This design was run with modified .lib files in place of the original ASAP7 PDK's. Gate delays, capacitances and power were changed (see the excerpt below), so these are not the results of the original ASAP7. The PDK's .lef, .gds and wire RC files are unchanged.

## config.mk

```make
export PLATFORM = asap7
export DESIGN_NAME = adsr_gate_sequencer
export DESIGN_NICKNAME = d
export VERILOG_FILES = /design/src/rtl/adsr_gate_sequencer.sv
export SDC_FILE = /design/constraint.sdc
export NUM_CORES = 1
export LEC_CHECK = 0
export BUFFER_PORTS_ARGS = -buffer_cell BUFx2_ASAP7_75t_R
export CAP_MARGIN = 40
export CORE_MARGIN = 1.5
export CORE_UTILIZATION = 61
export CORNER = TC
export CTS_CLUSTER_DIAMETER = 5
export CTS_CLUSTER_SIZE = 8
export DETAILED_ROUTE_END_ITERATION = 10
export PLACE_DENSITY = 0.81
export RECOVER_POWER = 50
export SLEW_MARGIN = 20
export SYNTH_ARGS = -nofsm -noshare
export SYNTH_HDL_FRONTEND = slang
export SYNTH_SLANG_ARGS = --single-unit
export TC_NLDM_LIB_FILES = /design/modified/asap7sc7p5t_AO_RVT_TT_nldm_211120.lib /design/modified/asap7sc7p5t_INVBUF_RVT_TT_nldm_220122.lib /design/modified/asap7sc7p5t_OA_RVT_TT_nldm_211120.lib /design/modified/asap7sc7p5t_SIMPLE_RVT_TT_nldm_211120.lib /design/modified/asap7sc7p5t_SEQ_RVT_TT_nldm_220123.lib
```

## constraint.sdc

```tcl
# times in ps, capacitances in fF
create_clock -name clk -period 640 [get_ports clk]
set_clock_uncertainty 20 [all_clocks]
set_input_delay 0 -clock clk [delete_from_list [all_inputs] [get_ports clk]]
set_output_delay 0 -clock clk [all_outputs]
set_load 5 [all_outputs]
```

## src/rtl/adsr_gate_sequencer.sv

```systemverilog
// Step sequencer driving the ADSR envelope gate/trigger from a programmable
// table of {enable, gate length, rest length} entries measured in ticks.
module adsr_gate_sequencer #(
   parameter int unsigned STEPS    = 8,
   parameter int unsigned TICK_DIV = 1000,
   parameter int unsigned LW       = 8
) (
   input  logic                       clk,
   input  logic                       rst,
   input  logic                       run,
   input  logic                       abort,
   input  logic                       wait_rel,
   input  logic                       env_idle,
   input  logic                       wr_en,
   input  logic [$clog2(STEPS)-1:0]   wr_addr,
   input  logic [2*LW:0]              wr_data,
   output logic                       gate,
   output logic                       trig,
   output logic [$clog2(STEPS)-1:0]   step_idx,
   output logic                       step_done,
   output logic                       busy
);

   localparam int unsigned SW = $clog2(STEPS);
   localparam int unsigned PW = (TICK_DIV > 1) ? $clog2(TICK_DIV) : 1;
   localparam int unsigned DW = 2 * LW + 1;
   localparam int unsigned CW = LW + 1;
   localparam logic [DW-1:0] RST_ENTRY = {1'b1, LW'(4), LW'(4)};

   typedef enum logic [2:0] {
      S_IDLE,
      S_LOAD,
      S_GATE,
      S_REST,
      S_HOLD,
      S_ADV
   } state_t;

   state_t          r_state;
   state_t          w_nxt;
   logic [DW-1:0]   r_tab [STEPS];
   logic [PW-1:0]   r_pre;
   logic [CW-1:0]   r_left;
   logic [CW-1:0]   r_rest;
   logic [SW-1:0]   r_step_idx;
   logic            r_gate;
   logic            r_trig;
   logic            r_step_done;
   logic            r_busy;

   logic [DW-1:0]   w_ent;
   logic            w_en;
   logic [LW-1:0]   w_glen;
   logic [LW-1:0]   w_rlen;
   logic [CW-1:0]   w_g;
   logic [CW-1:0]   w_r;
   logic [CW-1:0]   w_load_len;
   logic [CW-1:0]   w_rest_len;
   logic            w_tick;
   logic            w_last;
   logic            w_gate_nxt;
   logic            w_trig_nxt;
   logic            w_done_nxt;
   logic            w_busy_nxt;

   // Entry of the current step; zero lengths are stretched to one tick
   assign w_ent      = r_tab[r_step_idx];
   assign w_en       = w_ent[DW-1];
   assign w_glen     = w_ent[DW-2:LW];
   assign w_rlen     = w_ent[LW-1:0];
   assign w_g        = (w_glen == '0) ? CW'(1) : CW'(w_glen);
   assign w_r        = (w_rlen == '0) ? CW'(1) : CW'(w_rlen);
   assign w_load_len = w_en ? w_g : (w_g + w_r);
   assign w_rest_len = w_en ? w_r : (w_g + w_r);
   assign w_tick     = (r_pre == PW'(TICK_DIV - 1));
   assign w_last     = w_tick && (r_left == CW'(1));

   // Next state and next registered outputs
   always_comb begin
      w_nxt      = r_state;
      w_gate_nxt = 1'b0;
      w_trig_nxt = 1'b0;
      w_done_nxt = 1'b0;
      w_busy_nxt = 1'b0;
      case (r_state)
         S_IDLE: if (run) w_nxt = S_LOAD;
         S_LOAD: w_nxt = w_en ? S_GATE : S_REST;
         S_GATE: if (w_last) w_nxt = S_REST;
         S_REST: if (w_last) w_nxt = (wait_rel && !env_idle) ? S_HOLD : S_ADV;
         S_HOLD: if (env_idle) w_nxt = S_ADV;
         S_ADV:  w_nxt = run ? S_LOAD : S_IDLE;
         default: w_nxt = S_IDLE;
      endcase
      if (abort) w_nxt = S_IDLE;
      w_gate_nxt = (w_nxt == S_GATE);
      w_trig_nxt = (r_state == S_LOAD) && (w_nxt == S_GATE);
      w_done_nxt = (w_nxt == S_ADV);
      w_busy_nxt = (w_nxt != S_IDLE);
   end

   always_ff @(posedge clk) begin
      if (rst) begin
         r_state     <= S_IDLE;
         r_gate      <= 1'b0;
         r_trig      <= 1'b0;
         r_step_done <= 1'b0;
         r_busy      <= 1'b0;
      end else begin
         r_state     <= w_nxt;
         r_gate      <= w_gate_nxt;
         r_trig      <= w_trig_nxt;
         r_step_done <= w_done_nxt;
         r_busy      <= w_busy_nxt;
      end
   end

   // Tick prescaler, restarted on every GATE/REST entry so lengths are exact
   always_ff @(posedge clk) begin
      if (rst || abort) begin
         r_pre <= '0;
      end else if ((w_nxt == S_GATE && r_state != S_GATE) ||
                   (w_nxt == S_REST && r_state != S_REST)) begin
         r_pre <= '0;
      end else if (r_state != S_IDLE) begin
         r_pre <= w_tick ? '0 : (r_pre + PW'(1));
      end
   end

   // Remaining ticks in the current GATE or REST phase
   always_ff @(posedge clk) begin
      if (rst) begin
         r_left <= '0;
         r_rest <= '0;
      end else begin
         case (r_state)
            S_LOAD: begin
               r_left <= w_load_len;
               r_rest <= w_rest_len;
            end
            S_GATE: begin
               if (w_last)      r_left <= r_rest;
               else if (w_tick) r_left <= r_left - CW'(1);
            end
            S_REST: if (w_tick) r_left <= r_left - CW'(1);
            default: r_left <= r_left;
         endcase
      end
   end

   always_ff @(posedge clk) begin
      if (rst || abort)           r_step_idx <= '0;
      else if (r_state == S_ADV)  r_step_idx <= r_step_idx + SW'(1);
   end

   // Step table; a write lands after the LOAD that reads the same entry
   always_ff @(posedge clk) begin
      if (rst) begin
         for (int unsigned i = 0; i < STEPS; i++) r_tab[i] <= RST_ENTRY;
      end else if (wr_en) begin
         r_tab[wr_addr] <= wr_data;
      end
   end

   assign gate      = r_gate;
   assign trig      = r_trig;
   assign step_idx  = r_step_idx;
   assign step_done = r_step_done;
   assign busy      = r_busy;

endmodule

```

## asap7_excerpts/config.mk

```make
# Excerpt of asap7/config.mk
# A value set with ?= is a default, which the design's own settings replace.
export DONT_USE_CELLS          = *x1p*_ASAP7* *xp*_ASAP7*
export DONT_USE_CELLS          += SDF* ICG*
export PLACE_DENSITY ?= 0.60
export MIN_ROUTING_LAYER       ?= M2
export MIN_CLK_ROUTING_LAYER   ?= M4
export MAX_ROUTING_LAYER       ?= M7
```

## asap7_excerpts/tech.lef

```lef
# Excerpt of asap7/lef/asap7_tech_1x_201209.lef
LAYER M2
  TYPE ROUTING ;
  DIRECTION HORIZONTAL ;
  WIDTH 0.018 ;
  PITCH 0.045 0.036 ;
END M2
LAYER M3
  TYPE ROUTING ;
  DIRECTION VERTICAL ;
  PITCH 0.036 ;
  WIDTH 0.018 ;
END M3
LAYER M4
  TYPE ROUTING ;
  DIRECTION HORIZONTAL ;
  PITCH 0.048 ;
  WIDTH 0.024 ;
END M4
LAYER M5
  TYPE ROUTING ;
  DIRECTION VERTICAL ;
  PITCH 0.048 ;
  WIDTH 0.024 ;
END M5
LAYER M6
  TYPE ROUTING ;
  DIRECTION HORIZONTAL ;
  PITCH 0.064 ;
  WIDTH 0.032 ;
END M6
LAYER M7
  TYPE ROUTING ;
  DIRECTION VERTICAL ;
  PITCH 0.064 ;
  WIDTH 0.032 ;
  TYPE ROUTING ;
  DIRECTION VERTICAL ;
END M7
# Excerpt of asap7/lef/asap7sc7p5t_28_R_1x_220121a.lef
SITE asap7sc7p5t
  CLASS CORE ;
  SIZE 0.054 BY 0.270 ;
END asap7sc7p5t
```

## asap7_excerpts/setRC.tcl

```tcl
# Excerpt of asap7/setRC.tcl
# kohm/um and fF/um, for estimates until the routed wires are extracted.
set_layer_rc -layer M2 -resistance 4.62311E-02 -capacitance 1.84542E-01
set_layer_rc -layer M3 -resistance 3.63251E-02 -capacitance 1.53955E-01
set_layer_rc -layer M4 -resistance 2.03083E-02 -capacitance 1.89434E-01
set_layer_rc -layer M5 -resistance 1.93005E-02 -capacitance 1.71593E-01
set_layer_rc -layer M6 -resistance 1.18619E-02 -capacitance 1.76146E-01
set_layer_rc -layer M7 -resistance 1.25311E-02 -capacitance 1.47030E-01
set_wire_rc -signal -resistance 3.23151E-02 -capacitance 1.73323E-01
set_wire_rc -clock -resistance 5.13971E-02 -capacitance 1.44549E-01
```

## asap7_excerpts/modified/cells.lib

```liberty
/* modified .lib (not the original values) */
/* An excerpt, not the whole library; the values are the modified ones that the flow read. Cells:
   for some kinds of gate, the type with the most total area after synthesis (run 1). Some cells of
   the worst setup path after layout (run 1) are included. Some of that path's arcs have their delay
   table, with only the index points near the path's slews and loads. Of an arc's conditions, only
   those that set its delay on the path are kept. The other tables are samples, cut to their first
   index points. All files have the units and conditions of the first. Other cells, attributes and
   tables are omitted. */
/* /design/modified/asap7sc7p5t_AO_RVT_TT_nldm_211120.lib (modified) */
library (asap7sc7p5t_AO_RVT_TT_nldm_211120) {
  delay_model : table_lookup;
  capacitive_load_unit (1,ff);
  leakage_power_unit : "1pW";
  time_unit : "1ps";
  voltage_unit : "1V";
  input_threshold_pct_fall : 50;
  input_threshold_pct_rise : 50;
  nom_voltage : 0.7;
  output_threshold_pct_fall : 50;
  output_threshold_pct_rise : 50;
  slew_lower_threshold_pct_fall : 10;
  slew_lower_threshold_pct_rise : 10;
  slew_upper_threshold_pct_fall : 90;
  slew_upper_threshold_pct_rise : 90;
  lu_table_template (delay_template_7x7_x1) {
    variable_1 : input_net_transition;
    variable_2 : total_output_net_capacitance;
  }
  cell (AO21x1_ASAP7_75t_R) {
    area : 0.08748;
    leakage_power () {
      value : 182;
    }
    pin (Y) {
      direction : output;
      function : "(A1 * A2) + (B)";
      max_capacitance : 46.08;
    }
    pin (A1) {
      direction : input;
      capacitance : 0.411459;
    }
    pin (A2) {
      direction : input;
      capacitance : 0.421815;
    }
    pin (B) {
      direction : input;
      capacitance : 0.422345;
    }
  }
  cell (AOI22x1_ASAP7_75t_R) {
    area : 0.1458;
    pin (Y) {
      direction : output;
      function : "(!A1 * !B1) + (!A1 * !B2) + (!A2 * !B1) + (!A2 * !B2)";
      max_capacitance : 46.08;
      timing () {
        related_pin : "B1";
        timing_sense : negative_unate;
        timing_type : combinational;
        when : "(!A1 * A2 * B2)";
        cell_rise (delay_template_7x7_x1) {
          index_1 ("20, 40");
          index_2 ("1.44, 2.88");
          values ( \
            "17.9615, 23.1325", \
            "22.2132, 27.9763" \
          );
        }
      }
    }
    pin (A1) {
      direction : input;
      capacitance : 0.792725;
    }
    pin (A2) {
      direction : input;
      capacitance : 0.892048;
    }
    pin (B1) {
      direction : input;
      capacitance : 0.723317;
    }
    pin (B2) {
      direction : input;
      capacitance : 0.829799;
    }
  }
}
/* /design/modified/asap7sc7p5t_INVBUF_RVT_TT_nldm_220122.lib (modified) */
library (asap7sc7p5t_INVBUF_RVT_TT_nldm_211120) {
  lu_table_template (delay_template_7x7_x1) {
    variable_1 : input_net_transition;
    variable_2 : total_output_net_capacitance;
  }
  cell (BUFx2_ASAP7_75t_R) {
    area : 0.0729;
    leakage_power () {
      value : 341.065;
    }
    pin (Y) {
      direction : output;
      function : "A";
      max_capacitance : 92.16;
    }
    pin (A) {
      direction : input;
      capacitance : 0.45948;
    }
  }
  cell (BUFx6f_ASAP7_75t_R) {
    area : 0.1458;
    pin (Y) {
      direction : output;
      function : "A";
      max_capacitance : 184.32;
      timing () {
        related_pin : "A";
        timing_sense : positive_unate;
        timing_type : combinational;
        cell_fall (delay_template_7x7_x1) {
          index_1 ("20, 40, 80, 160");
          index_2 ("5.76, 11.52, 23.04");
          values ( \
            "21.6006, 25.067, 31.236", \
            "27.2341, 30.8209, 37.0406", \
            "35.0642, 38.8007, 45.1815", \
            "45.6837, 49.7691, 56.4389" \
          );
        }
      }
    }
    pin (A) {
      direction : input;
      capacitance : 1.03447;
    }
  }
  cell (INVx1_ASAP7_75t_R) {
    area : 0.04374;
    leakage_power () {
      value : 69.576;
    }
    pin (Y) {
      direction : output;
      function : "!A";
      max_capacitance : 46.08;
      timing () {
        related_pin : "A";
        timing_sense : negative_unate;
        timing_type : combinational;
        cell_fall (delay_template_7x7_x1) {
          index_1 ("20, 40");
          index_2 ("0.72, 1.44, 2.88");
          values ( \
            "8.89337, 11.7694, 16.1935", \
            "11.6767, 15.6839, 21.6332" \
          );
        }
      }
    }
    pin (A) {
      direction : input;
      capacitance : 0.619928;
    }
  }
}
/* /design/modified/asap7sc7p5t_OA_RVT_TT_nldm_211120.lib (modified) */
library (asap7sc7p5t_OA_RVT_TT_nldm_211120) {
  lu_table_template (delay_template_7x7_x1) {
    variable_1 : input_net_transition;
    variable_2 : total_output_net_capacitance;
  }
  power_lut_template (power_template_7x7_x1) {
    variable_1 : input_transition_time;
    variable_2 : total_output_net_capacitance;
  }
  cell (OA211x2_ASAP7_75t_R) {
    area : 0.11664;
    pin (Y) {
      direction : output;
      function : "(A1 * B * C) + (A2 * B * C)";
      max_capacitance : 92.16;
      timing () {
        related_pin : "B";
        timing_sense : positive_unate;
        timing_type : combinational;
        when : "(A1 * !A2 * C)";
        cell_rise (delay_template_7x7_x1) {
          index_1 ("5, 10");
          index_2 ("1.44, 2.88");
          values ( \
            "30.1076, 34.7515", \
            "31.5388, 36.1778" \
          );
        }
      }
    }
    pin (A1) {
      direction : input;
      capacitance : 0.517378;
    }
    pin (A2) {
      direction : input;
      capacitance : 0.547922;
    }
    pin (B) {
      direction : input;
      capacitance : 0.417441;
    }
    pin (C) {
      direction : input;
      capacitance : 0.428721;
    }
  }
  cell (OA21x2_ASAP7_75t_R) {
    area : 0.10206;
    leakage_power () {
      value : 490.789;
    }
    pin (Y) {
      direction : output;
      function : "(A1 * B) + (A2 * B)";
      max_capacitance : 92.16;
      internal_power () {
        related_pin : "B";
        when : "(!A1 * A2)";
        rise_power (power_template_7x7_x1) {
          index_1 ("5, 10");
          index_2 ("1.44, 2.88, 5.76");
          values ( \
            "0.121859, 0.127747, 0.133722", \
            "0.119261, 0.124972, 0.131099" \
          );
        }
      }
    }
    pin (A1) {
      direction : input;
      capacitance : 0.587965;
    }
    pin (A2) {
      direction : input;
      capacitance : 0.619984;
    }
    pin (B) {
      direction : input;
      capacitance : 0.607013;
    }
  }
}
/* /design/modified/asap7sc7p5t_SIMPLE_RVT_TT_nldm_211120.lib (modified) */
library (asap7sc7p5t_SIMPLE_RVT_TT_nldm_211120) {
  lu_table_template (delay_template_7x7_x1) {
    variable_1 : input_net_transition;
    variable_2 : total_output_net_capacitance;
  }
  power_lut_template (power_template_7x7_x1) {
    variable_1 : input_transition_time;
    variable_2 : total_output_net_capacitance;
  }
  cell (AND3x1_ASAP7_75t_R) {
    area : 0.08748;
    leakage_power () {
      value : 133.003;
    }
    pin (Y) {
      direction : output;
      function : "(A * B * C)";
      max_capacitance : 46.08;
      timing () {
        related_pin : "A";
        timing_sense : positive_unate;
        timing_type : combinational;
        cell_rise (delay_template_7x7_x1) {
          index_1 ("5, 10");
          index_2 ("0.72, 1.44");
          values ( \
            "26.0648, 30.5659", \
            "27.6068, 32.1642" \
          );
        }
      }
    }
    pin (A) {
      direction : input;
      capacitance : 0.465906;
    }
    pin (B) {
      direction : input;
      capacitance : 0.436882;
    }
    pin (C) {
      direction : input;
      capacitance : 0.436309;
    }
  }
  cell (FAx1_ASAP7_75t_R) {
    area : 0.20412;
    pin (CON) {
      direction : output;
      function : "(!A * !B) + (!A * !CI) + (!B * !CI)";
      max_capacitance : 46.08;
      timing () {
        related_pin : "CI";
        timing_sense : negative_unate;
        timing_type : combinational;
        when : "(!A * B)";
        cell_rise (delay_template_7x7_x1) {
          index_1 ("10, 20");
          index_2 ("0.72, 1.44");
          values ( \
            "27.0976, 34.9348", \
            "31.1719, 39.1268" \
          );
        }
      }
    }
    pin (SN) {
      direction : output;
      function : "(A * B * !CI) + (A * !B * CI) + (!A * B * CI) + (!A * !B * !CI)";
      max_capacitance : 46.08;
    }
    pin (A) {
      direction : input;
      capacitance : 1.47984;
    }
    pin (B) {
      direction : input;
      capacitance : 1.61734;
    }
    pin (CI) {
      direction : input;
      capacitance : 1.21051;
    }
  }
  cell (MAJx2_ASAP7_75t_R) {
    area : 0.13122;
    leakage_power () {
      value : 263.499;
    }
    pin (Y) {
      direction : output;
      function : "(A * B) + (A * C) + (B * C)";
      max_capacitance : 92.16;
    }
    pin (A) {
      direction : input;
      capacitance : 0.484071;
    }
    pin (B) {
      direction : input;
      capacitance : 0.913445;
    }
    pin (C) {
      direction : input;
      capacitance : 0.776798;
    }
  }
  cell (NAND2x1_ASAP7_75t_R) {
    area : 0.08748;
    leakage_power () {
      value : 228.089;
    }
    pin (Y) {
      direction : output;
      function : "(!A) + (!B)";
      max_capacitance : 46.08;
      timing () {
        related_pin : "B";
        timing_sense : negative_unate;
        timing_type : combinational;
        cell_fall (delay_template_7x7_x1) {
          index_1 ("40, 80, 160");
          index_2 ("0.72, 1.44, 2.88");
          values ( \
            "14.5812, 19.0961, 26.1788", \
            "18.0586, 24.1683, 33.9231", \
            "21.7753, 30.0813, 43.4657" \
          );
        }
      }
      internal_power () {
        related_pin : "B";
        rise_power (power_template_7x7_x1) {
          index_1 ("5, 10, 20");
          index_2 ("0.72, 1.44");
          values ( \
            "0.153177, 0.15927", \
            "0.147151, 0.151925", \
            "0.14119, 0.144822" \
          );
        }
      }
    }
    pin (A) {
      direction : input;
      capacitance : 0.851557;
    }
    pin (B) {
      direction : input;
      capacitance : 0.851685;
    }
  }
  cell (NOR2x1_ASAP7_75t_R) {
    area : 0.08748;
    leakage_power () {
      value : 163.305;
    }
    pin (Y) {
      direction : output;
      function : "(!A * !B)";
      max_capacitance : 46.08;
      timing () {
        related_pin : "A";
        timing_sense : negative_unate;
        timing_type : combinational;
        cell_rise (delay_template_7x7_x1) {
          index_1 ("5, 10, 20");
          index_2 ("0.72, 1.44");
          values ( \
            "9.21118, 11.9957", \
            "10.7035, 13.51", \
            "13.0728, 16.1957" \
          );
        }
      }
    }
    pin (A) {
      direction : input;
      capacitance : 0.771047;
    }
    pin (B) {
      direction : input;
      capacitance : 0.783229;
    }
  }
  cell (OR3x1_ASAP7_75t_R) {
    area : 0.08748;
    leakage_power () {
      value : 237.088;
    }
    pin (Y) {
      direction : output;
      function : "(A) + (B) + (C)";
      max_capacitance : 46.08;
    }
    pin (A) {
      direction : input;
      capacitance : 0.508698;
    }
    pin (B) {
      direction : input;
      capacitance : 0.475633;
    }
    pin (C) {
      direction : input;
      capacitance : 0.475879;
    }
  }
  cell (OR5x1_ASAP7_75t_R) {
    area : 0.11664;
    pin (Y) {
      direction : output;
      function : "(A) + (B) + (C) + (D) + (E)";
      max_capacitance : 46.08;
      timing () {
        related_pin : "D";
        timing_sense : positive_unate;
        timing_type : combinational;
        cell_fall (delay_template_7x7_x1) {
          index_1 ("5, 10, 20, 40");
          index_2 ("2.88, 5.76");
          values ( \
            "58.1903, 70.4055", \
            "59.3522, 71.5844", \
            "61.441, 73.6548", \
            "65.0884, 77.3037" \
          );
        }
      }
    }
    pin (A) {
      direction : input;
      capacitance : 0.444328;
    }
    pin (B) {
      direction : input;
      capacitance : 0.403914;
    }
    pin (C) {
      direction : input;
      capacitance : 0.402485;
    }
    pin (D) {
      direction : input;
      capacitance : 0.403027;
    }
    pin (E) {
      direction : input;
      capacitance : 0.435112;
    }
  }
  cell (XNOR2x2_ASAP7_75t_R) {
    area : 0.16038;
    leakage_power () {
      value : 416.305;
    }
    pin (Y) {
      direction : output;
      function : "(A * B) + (!A * !B)";
      max_capacitance : 92.16;
      timing () {
        related_pin : "B";
        timing_sense : negative_unate;
        timing_type : combinational;
        when : "!A";
        cell_rise (delay_template_7x7_x1) {
          index_1 ("5, 10, 20, 40");
          index_2 ("1.44, 2.88, 5.76");
          values ( \
            "32.431, 36.2289, 43.1366", \
            "34.198, 37.9705, 44.8796", \
            "37.6305, 41.4315, 48.3422", \
            "43.3193, 47.1169, 54.0247" \
          );
        }
      }
    }
    pin (A) {
      direction : input;
      capacitance : 0.758671;
    }
    pin (B) {
      direction : input;
      capacitance : 0.733471;
    }
  }
}
/* /design/modified/asap7sc7p5t_SEQ_RVT_TT_nldm_220123.lib (modified) */
library (asap7sc7p5t_SEQ_RVT_TT_nldm_220123) {
  lu_table_template (delay_template_7x7) {
    variable_1 : input_net_transition;
    variable_2 : total_output_net_capacitance;
  }
  power_lut_template (passive_power_template_7x1) {
    variable_1 : input_transition_time;
  }
  cell (DFFHQNx1_ASAP7_75t_R) {
    area : 0.2916;
    leakage_power () {
      value : 576.64;
    }
    pin (QN) {
      direction : output;
      function : "IQN";
      max_capacitance : 46.08;
    }
    pin (CLK) {
      direction : input;
      capacitance : 0.474736;
      internal_power () {
        when : "(!D * !QN)";
        fall_power (passive_power_template_7x1) {
          index_1 ("5, 10, 20");
          values ( \
            "0.533668, 0.530477, 0.524991" \
          );
        }
      }
    }
    pin (D) {
      direction : input;
      capacitance : 0.558822;
    }
    ff (IQN,IQNN) {
      clocked_on : "CLK";
      next_state : "!D";
    }
  }
  cell (DFFHQNx3_ASAP7_75t_R) {
    area : 0.32076;
    pin (QN) {
      direction : output;
      function : "IQN";
      max_capacitance : 92.16;
      timing () {
        related_pin : "CLK";
        timing_sense : non_unate;
        timing_type : rising_edge;
        cell_fall (delay_template_7x7) {
          index_1 ("10, 20, 40");
          index_2 ("1.44, 2.88");
          values ( \
            "99.7403, 107.031", \
            "104.661, 111.957", \
            "113.086, 120.381" \
          );
        }
      }
    }
    pin (CLK) {
      direction : input;
      capacitance : 0.475262;
    }
    pin (D) {
      direction : input;
      capacitance : 0.55868;
    }
    ff (IQN,IQNN) {
      clocked_on : "CLK";
      next_state : "!D";
    }
  }
}
```

The following results are with the modified .lib, not the original.
**After elaboration in Yosys (flattened, before gate mapping)**

Memories as Yosys holds them, arrays and structs flattened. A register that Yosys moved wholly into a read port is not among the register bits.
Index checks and enable logic that the tools add are counted.

- Add/sub/neg operators: 4
- Equal/unequal tests: 12
- Multiplexer cells: 27
- Reduce and logical (&&, ||, !) cells: 16

Operators with widths:

| operator | count |
|---|---|
| $mux W9 | 4 |
| $pmux W9 S3 | 1 |
| $mux W3 | 8 |
| $pmux W3 S6 | 1 |
| $mux W17 | 1 |
| $reduce_or A17 Y1 | 1 |
| $logic_not A8 Y1 | 2 |
| $mux W8 | 2 |
| $eq A3 B2 Y1 const B | 4 |
| $add A10 B1 Y10 const B | 1 |
| $eq A10 B10 Y1 const B | 1 |
| $mux W10 | 1 |
| $add A8 B8 Y9 | 1 |
| $eq A3 B3 Y1 const B | 3 |
| $eq A9 B1 Y1 const B | 1 |
| $mux W1 | 9 |
| $reduce_bool A3 Y1 | 3 |
| $sub A9 B1 Y9 const B | 1 |
| $ne A3 B2 Y1 const B | 2 |
| $logic_and A1 B1 Y1 | 5 |
| $add A3 B1 Y3 const B | 1 |
| $eq A3 B1 Y1 const B | 1 |
| $logic_not A3 Y1 | 1 |
| $logic_or A1 B1 Y1 | 2 |
| 2 further kinds | 2 |

- Bits in registers: 38
- RAM bits: 136
- Bits of input ports: 27
- Output and inout port bits: 7
- Word-level logic and storage cells: 69
- Memories kept: 1

Memories:

| name | words | bits a word | rd ports | clocked after Yosys merged registers in | wr ports | line | source |
|---|---|---|---|---|---|---|---|
| r_tab | 8 | 17 | 1 | 1 | 8 | 41 | `logic [DW-1:0] r_tab [STEPS];` |

**Depth between registers and ports, before layout**

Gate-level depths: netlist (run 1).

- Depth after elaboration: 10
- Depth in mapped cells: 17
- Gate-level depth less buffers: 14

**Least setup slack after synthesis (run 1)**

OpenSTA, ideal clock, no wires.

- Path type: flip-flop to flip-flop
- From: register with a tool-made name
- To: register r_rest[6]
- Library setup time: 30.1 ps
- Arrival: 534.8 ps
- Data required time: 589.9 ps
- Path slack: 55.1 ps
- Cell stages (with the launch flop): 17
- Path buffers: 2
- Clock period less this slack: 584.9 ps
- Cell sequence: DFFHQNx1 -> BUFx6f -> BUFx12f -> NAND2x1 -> OA211x2 -> OR3x1 -> AND2x2 -> OR5x1 -> AOI22x1 -> INVx1 -> FAx1 -> MAJx2 -> AO221x1 -> NAND2x1 -> XNOR2x2 -> AO21x1 -> OA211x2

RTL lines:

| item | line | source |
|---|---|---|
| to (signal assigned) | 138 | `r_rest <= w_rest_len;` |
| to (decl) | 44 | `logic [CW-1:0] r_rest;` |

**Cells and area after synthesis (run 1), for the excerpt's cell types**

Cells by type:

| cell | count | total area (um2) |
|---|---|---|
| DFFHQNx1 | 177 | 51.613 |
| OA21x2 | 147 | 15.003 |
| NAND2x1 | 100 | 8.748 |
| BUFx2 | 89 | 6.488 |
| AO21x1 | 68 | 5.949 |
| OA211x2 | 40 | 4.666 |
| OR3x1 | 52 | 4.549 |
| INVx1 | 95 | 4.155 |
| AND3x1 | 43 | 3.762 |
| XNOR2x2 | 15 | 2.406 |
| NOR2x1 | 26 | 2.274 |
| BUFx6f | 4 | 0.583 |
| AOI22x1 | 3 | 0.437 |
| MAJx2 | 3 | 0.394 |
| OR5x1 | 3 | 0.350 |
| FAx1 | 1 | 0.204 |
| other types (28) | 235 | 27.454 |
| total | 1101 | 139.035 |

**Slew, load and delay along the final worst setup path (run 1)**

Loads are pin plus wire capacitance. Wire resistance can move a delay away from a plain table lookup.

- Path type: flip-flop to flip-flop
- Launch clock arrival: 73.7 ps

Arc by arc:

| cell | timing arc | edges | wire delay to the input (ps) | input transition (ps) | fanout | load (fF) | arc delay (ps) | arrival at the output (ps) |
|---|---|---|---|---|---|---|---|---|
| DFFHQNx3 | CLK->QN | rise->fall | 0.0 | 16.3 | 2 | 2.26 | 106.9 | 180.6 |
| BUFx6f | A->Y | fall->fall | 0.2 | 43.6 | 22 | 20.56 | 32.9 | 213.8 |
| INVx6 | A->Y | fall->rise | 7.4 | 37.6 | 30 | 30.35 | 27.9 | 249.1 |
| NAND2x1 | B->Y | rise->fall | 7.5 | 54.7 | 1 | 0.40 | 13.6 | 270.2 |
| AO33x2 | A3->Y | fall->fall | 0.0 | 16.3 | 4 | 2.46 | 44.1 | 314.4 |
| OR4x1 | C->Y | fall->fall | 0.3 | 18.2 | 1 | 0.58 | 39.0 | 353.7 |
| OR5x1 | D->Y | fall->fall | 0.0 | 13.1 | 4 | 3.02 | 60.5 | 414.3 |
| AOI22x1 | B1->Y | fall->rise | 0.1 | 34.1 | 4 | 2.72 | 25.9 | 440.3 |
| INVx1 | A->Y | rise->fall | 0.2 | 33.0 | 1 | 1.27 | 13.4 | 453.9 |
| FAx1 | CI->CON | fall->rise | 0.1 | 14.6 | 2 | 1.29 | 35.2 | 489.1 |
| MAJx2 | A->Y | rise->rise | 0.1 | 60.0 | 2 | 1.32 | 48.7 | 537.8 |
| AO221x1 | B2->Y | rise->rise | 0.1 | 18.1 | 2 | 1.44 | 27.2 | 565.1 |
| NAND2x1 | A->Y | rise->fall | 0.1 | 18.0 | 1 | 0.72 | 11.6 | 576.8 |
| XNOR2x2 | B->Y | fall->rise | 0.1 | 12.3 | 2 | 1.17 | 34.3 | 611.1 |
| AO21x1 | A2->Y | rise->rise | 0.1 | 12.9 | 1 | 0.55 | 16.9 | 628.1 |
| OA211x2 | B->Y | rise->rise | 0.0 | 10.0 | 1 | 0.64 | 29.0 | 657.1 |

- Arrival: 657.2 ps
- Data required time: 675.6 ps
- Path slack: 18.4 ps

The following results are with the modified .lib, not the original.
==> results of run 1 <==
==> routing by layer <==
| layer | track usage (%) | vias up |
|---|---|---|
| M4 | 1.85 | 41 |
| M3 | 22.8 | 666 |
| M1 | - | 3980 |
| M6 | 0 | 0 |
| M7 | 0 | - |
| M2 | 25.3 | 5613 |
| M5 | 1.87 | 0 |
==> power by group through the flow <==
stage | Combinational, mW | Clock (mW) | Sequential [mW]
after global routing | 0.0764 | 0.310 | 0.328
final | 0.0731 | 0.300 | 0.328
after floorplan | 0.0533 | 0 | 0.337
after CTS | 0.0731 | 0.301 | 0.328
after global placement | 0.0580 | 0 | 0.338
after detailed placement | 0.0593 | 0 | 0.338
==> flip-flops by register name, indices dropped and copies added (netlist names), named ones only <==
name	flops
gate	1
r_state	3
trig	1
r_rest	9
r_left	9
step_idx	3
r_pre	10
step_done	1
r_tab	136
busy	1
==> tightest hold or removal path, cell delays in order <==
cell and delay (ps):
BUFx2 12, BUFx2 14, BUFx2 15, AO21x1 16
AOI21x1 8, OA21x2 32, AND3x1 21
==> cell usage after synthesis, drive strengths merged, types with 16 or more instances <==
master / count
OR2: 16
NOR2: 26
BUF: 108
DFFHQN: 177
NAND2: 101
OR3: 52
AO21: 68
AND3: 43
OA211: 40
INV: 98
OAI21: 95
OA21: 147
AND2: 26
==> worst max path at each step <==
| stage | end |
|---|---|
| finish | r_rest[6]$_SDFFE_PP0P_ |
| global route | r_rest[6]$_SDFFE_PP0P_ |
| CTS | r_rest[6]$_SDFFE_PP0P_ |
| detailed placement | r_rest[6]$_SDFFE_PP0P_ |
| global placement | r_rest[6]$_SDFFE_PP0P_ |
| floorplan | r_rest[6]$_SDFFE_PP0P_ |
==> layout by cell type, fill, tap and decap left out, types with 5 or more instances in the layout <==
| cell | synthesis | final |
|---|---|---|
| NAND2x1 | 100 | 100 |
| AO32x1 | 11 | 11 |
| AO21x1 | 68 | 68 |
| BUFx2 | 89 | 177 |
| AO33x2 | 5 | 5 |
| AND3x1 | 43 | 43 |
| AND2x2 | 24 | 24 |
| OR3x1 | 52 | 52 |
| DFFHQNx1 | 177 | 176 |
| XOR2x2 | 11 | 11 |
| NOR2x1 | 26 | 26 |
| INVx1 | 95 | 95 |
| OAI21x1 | 95 | 95 |
| XNOR2x2 | 15 | 15 |
| BUFx10 | 0 | 17 |
| OR4x1 | 9 | 9 |
| OA21x2 | 147 | 147 |
| BUFx3 | 9 | 11 |
| AND4x1 | 5 | 5 |
| OA211x2 | 40 | 40 |
| AOI21x1 | 9 | 9 |
| AO221x1 | 14 | 14 |
| OR2x2 | 16 | 16 |
==> cell type report <==
class	count	area [um2]	share of cell area (%)
Clock inverter	14	3.05	1.97
Sequential cell	177	51.6	33.4
Tap cell	110	3.21	2.08
Timing Repair Buffer	192	14.5	9.39
Inverter	98	4.42	2.86
Clock buffer	17	3.37	2.18
Multi-Input combinational cell	718	74.4	48.1
==> per-stage QoR <==
stage               hold WS (ps)  instance area, um2  worst slack [ps]
finish                      3.12                 155              18.4
global route                3.96                 155              4.66
CTS                         1.88                 155              24.7
detailed placement         0.911                 139              21.8
global placement           0.420                 138              28.0
floorplan                  -18.0                 139              55.1
==> logic make-up after synthesis <==
group	synth area share, %
compound gates	31.6
fa+ha+maj	0.430
simple gates	18.5
flops	37.1
xor+xnor	3.00
buf+inv	9.39
==> timing repair <==
item                                   CTS  global route
endpoints found under the hold margin  162             0
gates resized for setup                  0             1
setup endpoints to repair                0             1
setup buffers                            0             0
hold buffers                           135             0
==> results.cfg, run 1 <==
[status]
outcome = finished clean

[placement]
place_hpwl_um = 1870
placedCellCount = 1160
gp_congestion = 0.548
port_buffers = 33

[global_route]
grt.total_usage_pct = 10.7
overflow = 0
grt_max_degree = 58
grt_pass1_wl_um = 4600
grt_pass1_vias = 9228

[logic_synthesis]
synth.area.top_cells = DFFHQNx1 (37%), OA21x2 (11%), OAI21x1 (8.0%), NAND2x1 (6.3%), BUFx2 (4.7%)
ys_warn_count = 1
synth_top_cell_by_area = DFFHQNx1
seq_area_frac_synth_pct = 37.1
synth_cell_types = 44
synthArstFlopShare_pct = 0
syn_area_per_cell_um2 = 0.126
syn_nets = 1129
syn_inst = 1101
synthFlopType = DFFHQNx1
yosysTopAreaCellShare_pct = 37.1
synth_seq_cells = 177
synth.cell_area_um2 = 139

[timing]
finalSetupViolCount = 0
slew_headroom_pct = 2.55
hold_viol = 0
fmax_mhz = 1610
setup_tns_ps = 0
rsz0062_at_grt = no
tightestPinTransition_ps = 312
fin_crit_ps = 622
slew_violations = 0
fin_crit_sh_pct = 97.1

[critical_path]
r2r-end = r_rest[6]$_SDFFE_PP0P_
cp_slowest_cell = DFFHQNx3
critPathMaxStageDelay_ps = 107
start_kind = flip-flop
path_class = reg -> reg
crit_buf_inv = 3
reg2reg_depth = 15
crit_required_ps = 676
worstPathArrival_ps = 657
critPathTopFamily = compound AO/OA/AOI/OAI gates
worstPathMaxFanout = 30
cpMostUsedCell = NAND2x1
cp_cell_sequence = BUFx6f > INVx6 > NAND2x1 > AO33x2 > OR4x1 > OR5x1 > AOI22x1 > INVx1 > FAx1 > MAJx2 > AO221x1 > NAND2x1 > XNOR2x2 > AO21x1 > OA211x2
ff2ff_setup_slack_ps = 18
crit_cells = 15
end_kind = flip-flop

[layout]
syn_to_final_growth_pct = 11.2
stdcell_count = 1326
final_layout_size_suffix_gt1_share_pct = 40.7
final_nets = 1232
fill_cells = 1076
diodes = 0
utilization_pct = 69.1

[clock_tree]
cts_tree = done
cts_num_sinks = 177
cts_buffer_depth = 2
cts_buffers = 17
cts.clk_slew.worst_paths_ps = 17
clock_latency_ps = 78
cts_htree_levels = 4
cts_root_buf = BUFx4

[route]
wl_m3_um = 1480
drt-initial-drc-count = 249
vias = 10300
m2_length_um = 1100
wl_per_cell_um = 2.18
dr.pass1.iters = 4
viasPerCell = 7.77
wirelength_um = 2900
ant_nets = 0
drc = 0
route.m4.wl_um = 268
top_layer_used = M5

[power]
internal-power_mw = 0.506
irDropWorstVdd_mv = 2.34
swShare_pct = 27.8
p_sw_mw = 0.195
pwr-share-comb_pct = 10.4
p_total_mw = 0.701
p_clk_share_pct = 42.8
cellPowerDensity_nw_per_um2 = 4530
pwr-share-seq_pct = 46.8
leakage_nw = 370

[worst_hold_path]
hold_path_depth = 7
min_from = wait_rel
holdPathEnd = r_pre[4]$_SDFFE_PP0P_
min-delay-path-class = in -> reg

[flow_run]
cap_violations = 0

[die]
start_util_pct = 62.1
rows = 55
io_pins = 34
dieArea_um2 = 328
die_x_um = 18.1
die_y_um = 18.1
core_um2 = 224
Note: power is estimated with default switching activity, not from simulation.
==> inputs of run 2 (changes only) <==
==> constraint.sdc (replaced) <==
# times in ps, capacitances in fF
create_clock -name clk -period 710 [get_ports clk]
set_clock_uncertainty 20 [all_clocks]
set_input_delay 0 -clock clk [delete_from_list [all_inputs] [get_ports clk]]
set_output_delay 0 -clock clk [all_outputs]
set_load 5 [all_outputs]
The following results are with the modified .lib, not the original.
==> results.cfg, run 2 (synthesis results as in run 1) <==
[status]
outcome = finished clean

[clock_tree]
cts_setup_buffers = 0
cts_tree = done
cts_num_sinks = 177
cts.clk_slew.worst_paths_ps = 19
cts_htree_levels = 4
cts_buffer_depth = 2
cts_root_buf = BUFx4
clock_latency_ps = 78
cts_buffers = 17

[timing]
hold_viol = 0
fin_ws_ps = 52.0
setup_tns_ps = 0
rsz0062_at_grt = no
fin_crit_sh_pct = 92.7
finalSetupViolCount = 0
tightestPinTransition_ps = 310
slew_headroom_pct = 3.07
fmax_mhz = 1520
slew_violations = 0
fin_crit_ps = 658

[critical_path]
path_class = reg -> reg
worstPathArrival_ps = 694
end_kind = flip-flop
start_kind = flip-flop
worstPathMaxFanout = 26
crit_required_ps = 745

[placement]
placed_area_um2 = 138
port_buffers = 33
pre_cts_ws_ps = 64.1
gp_congestion = 0.558
place_hpwl_um = 1830

[global_route]
grt.total_usage_pct = 10.5
grt_pass1_vias = 9199
grt_max_degree = 102
overflow = 0
grt_pass1_wl_um = 4500

[worst_hold_path]
min-delay-path-class = in -> reg
min_from = wait_rel

[power]
leakage_nw = 367
p_total_mw = 0.633
irDropWorstVdd_mv = 2.07
cellPowerDensity_nw_per_um2 = 4110

[die]
rows = 55
die_x_um = 18.1
io_pins = 34
start_util_pct = 62.1
core_um2 = 224
dieArea_um2 = 328
die_y_um = 18.1

[layout]
final_layout_size_suffix_gt1_share_pct = 40.4
multi_input_area_um2 = 74.4
regArea_um2 = 51.6
top_register = r_tab
reg.largest.list = r_tab x136, r_pre x10
design_area_um2 = 154
layout_common_cells = DFFHQNx1 (176), BUFx2 (176), OA21x2 (147)
final_nets = 1225
utilization_pct = 68.8
largest_reg_flops = 136
syn_to_final_growth_pct = 10.6
diodes = 0
fill_cells = 1097

[route]
top_layer_used = M6
wirelength_um = 2830
dr.pass1.iters = 4
vias = 10200
wl_per_cell_um = 2.14
drt-initial-drc-count = 209
drc = 0
wl_m3_um = 1430
m2_length_um = 1040
route.m4.wl_um = 296
viasPerCell = 7.74
ant_nets = 0

[flow_run]
cap_violations = 0
## run 2: final cells by class
| cell class | instances | area share (%) |
|---|---|---|
| Clock inverter | 14 | 1.84 |
| Multi-Input combinational cell | 718 | 48.3 |
| Clock buffer | 18 | 2.26 |
| Tap cell | 110 | 2.09 |
| Inverter | 98 | 2.86 |
| Sequential cell | 177 | 33.6 |
| Timing Repair Buffer | 185 | 9.04 |
## run 2: stage by stage
stage | cells | hold WS, ps
after floorplan | 1101 | -18.0
after global placement | 1149 | 0.610
after detailed placement | 1153 | 0.288
after CTS | 1318 | 2.31
after global routing | 1320 | 3.29
final | 1320 | 4.85
## run 2: worst paths after layout
check	to	slack (ps)	cells past startpoint
worst max-delay path	r_rest[6]$_SDFFE_PP0P_	52	14
worst min-delay path	r_pre[1]$_SDFFE_PP0P_	5	7
worst max register to register	r_rest[6]$_SDFFE_PP0P_	52	14
worst min register to register	r_rest[1]$_SDFFE_PP0P_	56	1
## run 2: power by group
group	leakage [nW]	internal (mW)	switching [mW]	total, mW
clock network	16.3	0.137	0.135	0.272
registers	98.0	0.287	0.00760	0.295
logic	252	0.0323	0.0327	0.0653
## run 2: metal layers
layer  vias up  GRT usage, %
M7           -             0
M2        5518          24.3
M4          63          2.30
M1        3967             -
M6           0             0
M5           3          2.12
M3         661          22.2
## run 2: timing repair
action                                 4_1_cts  5_1_grt
endpoints found under the hold margin      160        1
hold buffers                               133        1
gates resized for setup                      0        0
## run 2: worst max-delay path, cell delays in order, from the launching register on
cell and delay, ps:
DFFHQNx1 75, BUFx3 43, NOR2x1 54, OA211x2 64, OR4x1 53, OR5x1 63
AOI22x1 28, INVx1 14, FAx1 45, MAJx2 53, AO221x1 27, NAND2x1 12
XNOR2x2 34, AO21x1 17, OA211x2 29
==> inputs of run 3 (changes only) <==
--- a/config.mk
+++ b/config.mk
@@ -7,7 +7,7 @@
 export LEC_CHECK = 0
 export BUFFER_PORTS_ARGS = -buffer_cell BUFx2_ASAP7_75t_R
 export CAP_MARGIN = 40
-export CORE_MARGIN = 1.5
+export CORE_MARGIN = 2
 export CORE_UTILIZATION = 61
 export CORNER = TC
 export CTS_CLUSTER_DIAMETER = 5
The following results are with the modified .lib, not the original.
==> results.cfg, run 3 (synthesis results as in run 1) <==
[critical_path]
crit_buf_inv = 2
critPathMaxStageDelay_ps = 116
start_kind = flip-flop
critPathTopFamily = compound AO/OA/AOI/OAI gates
end_kind = flip-flop
crit_required_ps = 748
worstPathMaxFanout = 40
path_class = reg -> reg
cp_slowest_cell = DFFHQNx3
worstPathArrival_ps = 709
cp_cell_sequence = BUFx3 > NOR2x1 > AO21x1 > AO32x1 > AO221x1 > OR5x1 > AOI22x1 > INVx1 > FAx1 > MAJx2 > AO221x1 > NAND2x1 > XNOR2x2 > AO21x1 > OA211x2

[timing]
hold_viol = 0
fin_crit_sh_pct = 94.5
slew_violations = 15
setup_tns_ps = 0
fmax_mhz = 1490
slew_headroom_pct = -0.595
rsz0062_at_grt = no
tightestPinTransition_ps = 322
finalSetupViolCount = 0
fin_crit_ps = 671

[layout]
syn_to_final_growth_pct = 11.3
reg.largest.list = r_tab x136, r_pre x10
diodes = 0
layout_common_cells = DFFHQNx1 (176), BUFx2 (172), OA21x2 (147)
final_common_cell = DFFHQNx1
utilization_pct = 69.4
top_register = r_tab
final_nets = 1227
final_layout_size_suffix_gt1_share_pct = 40.5
largest_reg_flops = 136
design_area_um2 = 155

[power]
p_total_mw = 0.637
swShare_pct = 27.0
cellPowerDensity_nw_per_um2 = 4120
leakage_nw = 370
internal-power_mw = 0.465
irDropWorstVdd_mv = 2.94
p_clk_share_pct = 43.4
pwr-share-seq_pct = 46.3
pwr-share-comb_pct = 10.3
p_sw_mw = 0.172

[die]
core_um2 = 223
start_util_pct = 62.4
die_x_um = 19.1
dieArea_um2 = 365
die_y_um = 19.1
io_pins = 34
rows = 55

[clock_tree]
cts_num_sinks = 177
cts_setup_buffers = 0
cts_buffer_depth = 2
cts_root_buf = BUFx4
cts_htree_levels = 4
cts.repair.resized = 0
cts.clk_slew.worst_paths_ps = 19
holdBufCountCts = 132
clock_latency_ps = 78
cts_buffers = 17
cts_tree = done

[route]
ant_nets = 0
viasPerCell = 7.72
m2_length_um = 1070
wl_m3_um = 1460
wl_per_cell_um = 2.18
wirelength_um = 2890
route.m4.wl_um = 315
dr.pass1.iters = 4
vias = 10200
drc = 0
drt-initial-drc-count = 370

[placement]
place_hpwl_um = 1850
placed_area_um2 = 139
port_buffers = 33
gp_congestion = 0.569

[global_route]
grt_pass1_vias = 9150
overflow = 0
grt_max_degree = 59
grt.total_usage_pct = 9.54
grt_pass1_wl_um = 4600

[status]
outcome = finished with violations
violations = slew limit

[flow_run]
cap_violations = 0

[worst_hold_path]
min-delay-path-class = in -> reg
==> run 3: cell count changes in the layout (fill, tap and decap cells not counted), sizes merged <==
cell     change
CKINVDC      +2
BUF          +3
INV          -3
==> run 3: worst min-delay path, cell delays in order <==
cell	delay, ps
BUFx2	12
BUFx2	14
BUFx2	15
AO21x1	16
AOI21x1	8
OA21x2	33
AND3x1	21
==> run 3: worst paths after layout <==
check,end,slack [ps],cells past startpoint,start
max,r_rest[6]$_SDFFE_PP0P_,39,15,flip-flop
min,r_pre[4]$_SDFFE_PP0P_,6,7,wait_rel
max reg2reg,r_rest[6]$_SDFFE_PP0P_,39,15,flip-flop
min reg2reg,r_rest[1]$_SDFFE_PP0P_,57,1,r_rest[1]$_SDFFE_PP0P_
==> run 3: per-layer routing <==
metal / track usage, % / vias to the layer above / part of all wire [%]
M1: - / 3971 / -
M2: 22.3 / 5534 / 37
M3: 20.0 / 659 / 50
M4: 2.17 / 48 / 11
M5: 1.64 / 0 / 1.6
M6: 0 / 0 / 0
M7: 0 / - / 0
==> run 3: layout make-up <==
cell class | count | area, um2
Multi-Input combinational cell | 718 | 74.4
Sequential cell | 177 | 51.6
Inverter | 98 | 4.40
Fill cell | 1066 | 68.2
Clock buffer | 19 | 3.79
Tap cell | 110 | 3.21
Timing Repair Buffer | 187 | 14.3
Clock inverter | 13 | 3.02
==> run 3: stage by stage <==
step | instances | worst slack, ps | hold WS, ps
CTS | 1321 | 51.9 | 4.67
global placement | 1152 | 55.7 | 0.600
finish | 1322 | 38.7 | 6.02
floorplan | 1101 | 125 | -18.0
detailed placement | 1157 | 47.2 | 1.07
global route | 1322 | 24.1 | 5.90
==> run 3: power by group through the flow <==
stage                     Combinational, mW  Clock, mW  Sequential, mW
after floorplan                      0.0480          0           0.303
after global placement               0.0517          0           0.305
after detailed placement             0.0529          0           0.305
after CTS                            0.0651      0.277           0.296
after global routing                 0.0685      0.286           0.295
final                                0.0655      0.277           0.295
